File: src/rtl/mc_sync_fifo_if.sv
// Handshake and status bundle for mc_sync_fifo.
// Every field is C channels wide; multi-bit fields pack channel c at [c*width +: width].
interface mc_sync_fifo_if #(
  parameter int W = 32,
  parameter int N = 16,
  parameter int C = 4
);
  localparam int LW = $clog2(N) + 1;

  logic [C-1:0]    push;
  logic [C*W-1:0]  push_data;
  logic [C-1:0]    pop;
  logic [C*W-1:0]  pop_data;
  logic [C-1:0]    flush;
  logic [C-1:0]    empty;
  logic [C-1:0]    full;
  logic [C-1:0]    almost_full;
  logic [C*LW-1:0] level;
  logic [C-1:0]    err_ovf;
  logic [C-1:0]    err_udf;
  logic            err_clr;

  modport master (
    output push, push_data, pop, flush, err_clr,
    input  pop_data, empty, full, almost_full, level, err_ovf, err_udf
  );

  modport slave (
    input  push, push_data, pop, flush, err_clr,
    output pop_data, empty, full, almost_full, level, err_ovf, err_udf
  );
endinterface

File: src/rtl/mc_sync_fifo.sv
// Multi-channel single-clock FIFO: C independent depth-N queues sharing one flop array,
// with fall-through head data, occupancy, almost-full, per-channel flush and sticky errors.
module mc_sync_fifo #(
  parameter int W         = 32,
  parameter int N         = 16,
  parameter int C         = 4,
  parameter int AF_THRESH = 12
) (
  input  logic           clk,
  input  logic           rst,
  mc_sync_fifo_if.slave  bus
);
  localparam int AW = $clog2(N);
  localparam int PW = AW + 1;
  localparam int IW = (C * N > 1) ? $clog2(C * N) : 1;

  // Channel c owns entries c*N .. c*N+N-1; storage is deliberately not reset.
  logic [W-1:0]    mem_q [C*N];
  logic [C-1:0]    push_acc;
  logic [C*IW-1:0] wr_addr;

  for (genvar gi = 0; gi < C; gi++) begin : g_ch
    logic [PW-1:0] wr_ptr_q, wr_ptr_d;
    logic [PW-1:0] rd_ptr_q, rd_ptr_d;
    logic [PW-1:0] level_q, level_d;
    logic          ovf_q, ovf_d;
    logic          udf_q, udf_d;
    logic          empty_w, full_w;
    logic          push_acc_w, pop_acc_w;
    logic [IW-1:0] rd_addr;

    // Status comes from registered pointers only, never from this cycle's requests.
    assign empty_w = (wr_ptr_q == rd_ptr_q);
    assign full_w  = (wr_ptr_q[AW] != rd_ptr_q[AW]) &&
                     (wr_ptr_q[AW-1:0] == rd_ptr_q[AW-1:0]);

    assign push_acc_w = bus.push[gi] && !full_w  && !bus.flush[gi];
    assign pop_acc_w  = bus.pop[gi]  && !empty_w && !bus.flush[gi];

    assign push_acc[gi]             = push_acc_w;
    assign wr_addr[gi*IW +: IW]     = IW'(gi * N) + IW'(wr_ptr_q[AW-1:0]);
    assign rd_addr                  = IW'(gi * N) + IW'(rd_ptr_q[AW-1:0]);

    always_comb begin
      wr_ptr_d = wr_ptr_q;
      rd_ptr_d = rd_ptr_q;
      level_d  = level_q;
      ovf_d    = ovf_q && !bus.err_clr;
      udf_d    = udf_q && !bus.err_clr;
      if (bus.flush[gi]) begin
        wr_ptr_d = '0;
        rd_ptr_d = '0;
        level_d  = '0;
      end else begin
        wr_ptr_d = wr_ptr_q + PW'(push_acc_w);
        rd_ptr_d = rd_ptr_q + PW'(pop_acc_w);
        level_d  = level_q + PW'(push_acc_w) - PW'(pop_acc_w);
        // A new error event beats a simultaneous clear.
        if (bus.push[gi] && full_w) ovf_d = 1'b1;
        if (bus.pop[gi] && empty_w) udf_d = 1'b1;
      end
    end

    always_ff @(posedge clk or negedge rst) begin
      if (!rst) begin
        wr_ptr_q <= '0;
        rd_ptr_q <= '0;
        level_q  <= '0;
        ovf_q    <= 1'b0;
        udf_q    <= 1'b0;
      end else begin
        wr_ptr_q <= wr_ptr_d;
        rd_ptr_q <= rd_ptr_d;
        level_q  <= level_d;
        ovf_q    <= ovf_d;
        udf_q    <= udf_d;
      end
    end

    assign bus.empty[gi]          = empty_w;
    assign bus.full[gi]           = full_w;
    assign bus.almost_full[gi]    = (level_q >= PW'(AF_THRESH));
    assign bus.level[gi*PW +: PW] = level_q;
    assign bus.err_ovf[gi]        = ovf_q;
    assign bus.err_udf[gi]        = udf_q;
    assign bus.pop_data[gi*W +: W] = mem_q[rd_addr];
  end

  always_ff @(posedge clk) begin
    for (int c = 0; c < C; c++) begin
      if (push_acc[c]) begin
        mem_q[wr_addr[c*IW +: IW]] <= bus.push_data[c*W +: W];
      end
    end
  end
endmodule

File: src/flat_wrapper.sv
// flat-port wrapper written by rule: the top's interface ports become plain ports
module mc_sync_fifo_flat 
#(
  parameter int W         = 32,
  parameter int N         = 16,
  parameter int C         = 4,
  parameter int AF_THRESH = 12
)
  (clk, rst, bus_push, bus_push_data, bus_pop, bus_flush, bus_err_clr, bus_pop_data, bus_empty, bus_full, bus_almost_full, bus_level, bus_err_ovf, bus_err_udf);
  mc_sync_fifo_if #(.W(W), .N(N), .C(C)) bus_i ();
  input  logic clk;
  input  logic rst;
  input wire logic [$bits(bus_i.push)-1:0] bus_push;
  input wire logic [$bits(bus_i.push_data)-1:0] bus_push_data;
  input wire logic [$bits(bus_i.pop)-1:0] bus_pop;
  input wire logic [$bits(bus_i.flush)-1:0] bus_flush;
  input wire logic [$bits(bus_i.err_clr)-1:0] bus_err_clr;
  output wire logic [$bits(bus_i.pop_data)-1:0] bus_pop_data;
  output wire logic [$bits(bus_i.empty)-1:0] bus_empty;
  output wire logic [$bits(bus_i.full)-1:0] bus_full;
  output wire logic [$bits(bus_i.almost_full)-1:0] bus_almost_full;
  output wire logic [$bits(bus_i.level)-1:0] bus_level;
  output wire logic [$bits(bus_i.err_ovf)-1:0] bus_err_ovf;
  output wire logic [$bits(bus_i.err_udf)-1:0] bus_err_udf;
  assign bus_i.push = bus_push;
  assign bus_i.push_data = bus_push_data;
  assign bus_i.pop = bus_pop;
  assign bus_i.flush = bus_flush;
  assign bus_i.err_clr = bus_err_clr;
  assign bus_pop_data = bus_i.pop_data;
  assign bus_empty = bus_i.empty;
  assign bus_full = bus_i.full;
  assign bus_almost_full = bus_i.almost_full;
  assign bus_level = bus_i.level;
  assign bus_err_ovf = bus_i.err_ovf;
  assign bus_err_udf = bus_i.err_udf;
  mc_sync_fifo #(.W(W), .N(N), .C(C), .AF_THRESH(AF_THRESH)) u_core (.clk(clk), .rst(rst), .bus(bus_i));
endmodule
File: config.mk
export PLATFORM = ihp-sg13g2
export DESIGN_NAME = mc_sync_fifo_flat
export DESIGN_NICKNAME = d
export VERILOG_FILES = /design/src/rtl/mc_sync_fifo_if.sv /design/src/rtl/mc_sync_fifo.sv /design/src/flat_wrapper.sv
export SDC_FILE = /design/constraint.sdc
export NUM_CORES = 2
export LEC_CHECK = 0
export ABC_AREA = 1
export BUFFER_PORTS_ARGS = -buffer_cell sg13g2_buf_2
export CORE_ASPECT_RATIO = 1.75
export CORE_MARGIN = 20
export CORE_UTILIZATION = 30
export DETAILED_ROUTE_END_ITERATION = 10
export HOLD_SLACK_MARGIN = 0.05
export SLEW_MARGIN = 20
export SYNTH_ARGS = -nofsm -noshare
export SYNTH_HDL_FRONTEND = slang
export SYNTH_SLANG_ARGS = --single-unit
File: constraint.sdc
create_clock -name clk -period 1.5 [get_ports clk]
set_input_delay 0 -clock clk [delete_from_list [all_inputs] [get_ports clk]]
set_output_delay 0 -clock clk [all_outputs]
set_load 0.02 [all_outputs]
==> impl_metrics.tcl <==
set metrics [dict create \
    power.density_nw_per_um2 578 \
    relSlewSlack_pct 81.8 \
    grt_pass1_vias 89600 \
    drc 0 \
    drive_gt1_share_pct 16.4 \
    cp_slowest_cell "dlygate4sd3_1" \
    tap_cells 0 \
    path_cells "dlygate4sd3_1 -> buf_2 -> buf_1 -> dlygate4sd3_1 -> inv_8 -> nand2_1 -> dlygate4sd3_1 -> inv_2 -> nand2_2 -> buf_1 -> nor3_2 -> and2_1 -> nand2_1 -> inv_1 -> nor2_1 -> nor3_1" \
    hold_path_class "in -> reg" \
    place_inst 15200 \
    grt_pass1_wl_um 684000 \
    cts_tree "done" \
    outcome "finished, violations left" \
    dieArea_um2 698000 \
    final_nets 16200 \
    worst_setup_path_start_kind "input port" \
    tightest_slew_ps 457 \
    synth_seq_area_share_pct 54.9 \
    worst-path-max-fanout 7 \
    clk_latency_ps 470 \
    p_total_mw 148 \
    dpl.hpwl_um 350000 \
    arrival_ps 2270 \
    io_buffers 310 \
    grt-ovfl-total 0 \
    cts_sinks 2116 \
    ys_warn_count 1 \
    clk_pin_slew_ps 20 \
    finalSetupViolCount 2019 \
    routed_wl_um 473000 \
    worstSetupEndpointType "flop" \
    syn_inst 11900 \
    vias_per_cell 5.92 \
    r2r-end "u_core.mem_q[62][28]$_DFFE_PP_" \
    p_leak_nw 25200 \
    drtAntennaViolNets 0 \
    antenna_found_initial 18 \
    synth_area_leaders "dfrbpq_1 55%, o21ai_1 13%, nand2_1 9.8%" \
    coreArea_um2 628000 \
    r2r-start "u_core.g_ch[3].rd_ptr_q[0]$_DFF_PN0_" \
    fin_crit_ps 1960 \
    cts-root-buf "buf_16" \
    yosysTopAreaCellShare_pct 54.9 \
    hold_path_depth 4 \
    critPathKind "in -> reg" \
    maxCapViolations 0 \
    synth_cell_types 28 \
    syn2layout_area_growth_pct 35.7 \
    fin_skew_ps 20.7 \
    synth_area_um2 189000 \
    violations "setup timing" \
    groute.usage.overall_pct 8.33 \
    final_cells 16100 \
    whs_ps 272 \
    drv_fanout 0 \
    htreeDepth 6 \
    cp_slowest_stage_delay_ps 460 \
    rows 277 \
    synth_area_per_cell_um2 15.8 \
    ios 311 \
    r2r_slack_ps -350 \
    setup_ws_ps -456 \
    start_util_pct 30.1 \
    wl_per_cell_um 29.5 \
    synth_top_cell_by_area "dfrbpq_1" \
    fin_crit_sh_pct 130 \
    min_to "u_core.mem_q[61][19]$_DFFE_PP_" \
    drtPass1Iterations 5 \
    routabilityCongestion 0.504 \
    holdCritStartpoint "bus_push_data[115]" \
    final_max_slew_viol_count 0 \
    die_x_um 640 \
    synth_common_cells "2,811 x o21ai_1, 2,548 x nand2_1, 2,116 x dfrbpq_1" \
    hold_viol_final 0 \
    crit_required_ps 1820 \
    cpMostUsedCell "dlygate4sd3_1" \
    drtIter0Drc 6202 \
    clockBufferDepth 4 \
    fmax_mhz 511 \
    yosysMostFrequentCell "o21ai_1" \
    ys_ff_latch 2116 \
    ir_worst_vdd_mv 23.8 \
    synth_top_flop_cell "dfrbpq_1" \
    rsz0062_at_grt "yes" \
    setup_tns_ps -346680 \
    via_count 95200 \
    fp.dieH_um 1090 \
    r2r_cells 17 \
    grt_max_degree 9 \
    numCtsBuffers 338 \
]
[cell families (layout without fill, tap and decap cells)]
group | Yosys count | count (layout) | share of synthesized area, %
buf+inv | 2029 | 4125 | 10.1
other cells | 1 | 2050 | 0.00384
xor+xnor | 24 | 24 | 0.184
compound gates | 3601 | 3601 | 17.3
flops | 2116 | 2116 | 54.9
simple gates | 4152 | 4152 | 17.5
[state kept, by name (all words and copies together), names as in the netlist]
| name | cells |
|---|---|
| u_core.g_ch.level_q | 20 |
| u_core.g_ch.ovf_q | 4 |
| u_core.g_ch.rd_ptr_q | 20 |
| u_core.g_ch.udf_q | 4 |
| u_core.g_ch.wr_ptr_q | 20 |
| u_core.mem_q | 2048 |
[layout by cell type, fill, tap and decap left out, drive strengths merged]
master and count:
nand3 996, inv 932, o21ai 2811, and2 60
dfrbpq 2116, xnor2 18, tiehi 2048, a22oi 35
antennanp 2, nand2 2611, dlygate4sd3 259, nand4 6
nor3 66, nor2 74, xor2 6, nand2b 306
buf 2934, a21oi 755, nor2b 33
[worst max-delay path by stage]
stage / start / slack [ps] / cells past startpoint / to
after floorplan: u_core.g_ch[1].rd_ptr_q[3]$_DFF_PN0_ / 180 / 15 / u_core.mem_q[31][10]$_DFFE_PP_
after global placement: u_core.g_ch[0].rd_ptr_q[1]$_DFF_PN0_ / -250 / 8 / bus_pop_data[2]
after detailed placement: u_core.g_ch[3].rd_ptr_q[0]$_DFF_PN0_ / -240 / 11 / bus_pop_data[98]
after CTS: u_core.g_ch[3].rd_ptr_q[2]$_DFF_PN0_ / -490 / 12 / bus_pop_data[99]
after global routing: u_core.g_ch[2].rd_ptr_q[2]$_DFF_PN0_ / -650 / 13 / bus_pop_data[90]
final: bus_flush[3] / -460 / 16 / u_core.g_ch[3].rd_ptr_q[4]$_DFF_PN0_
[stage by stage]
stage | area [µm²] | setup WS (ps) | utilization [%]
floorplan | 204000 | 184 | -
finish | 256000 | -456 | 40.8
global route | 256000 | -646 | 40.8
global placement | 215000 | -245 | 34.2
detailed placement | 215000 | -244 | 34.2
CTS | 251000 | -487 | 40.0
[repair_timing]
item	4_1_cts	5_1_grt
endpoints found under the setup margin	364	2136
endpoints found under the hold margin	2137	42
pin swaps	434	270
gates resized for setup	1739	468
hold buffers	248	12
setup buffers	144	124
[where the power goes]
| group | total, mW | switching (mW) | internal [mW] |
|---|---|---|---|
| Clock | 57.0 | 18.9 | 38.1 |
| Combinational | 10.8 | 5.89 | 4.87 |
| Sequential | 80.6 | 0.893 | 79.7 |
| Total | 148 | 25.6 | 123 |
[worst max-delay path: cells and delay by family]
family | cells | cell delay [ps]
buffers and inverters | 9 | 1710
AND/OR/NAND/NOR | 7 | 560
[cell type report]
class	count	area, µm²
antenna	2	10.9
fill	37500	371000
inverter	931	5320
tie	2048	14900
sequential	2116	104000
clock inverter	1	5.44
clock buffer	394	17900
multi-input combinational	7777	67800
timing repair buffer	2799	46800
[routing by layer]
metal | wire length (µm) | up-vias | track usage [%]
Metal5 | 236 | - | 0
Metal4 | 33700 | 39 | 0.602
Metal3 | 171000 | 3594 | 11.0
Metal2 | 268000 | 44200 | 22.8
Metal1 | - | 47300 | -
(Power assumes the default switching activity.)
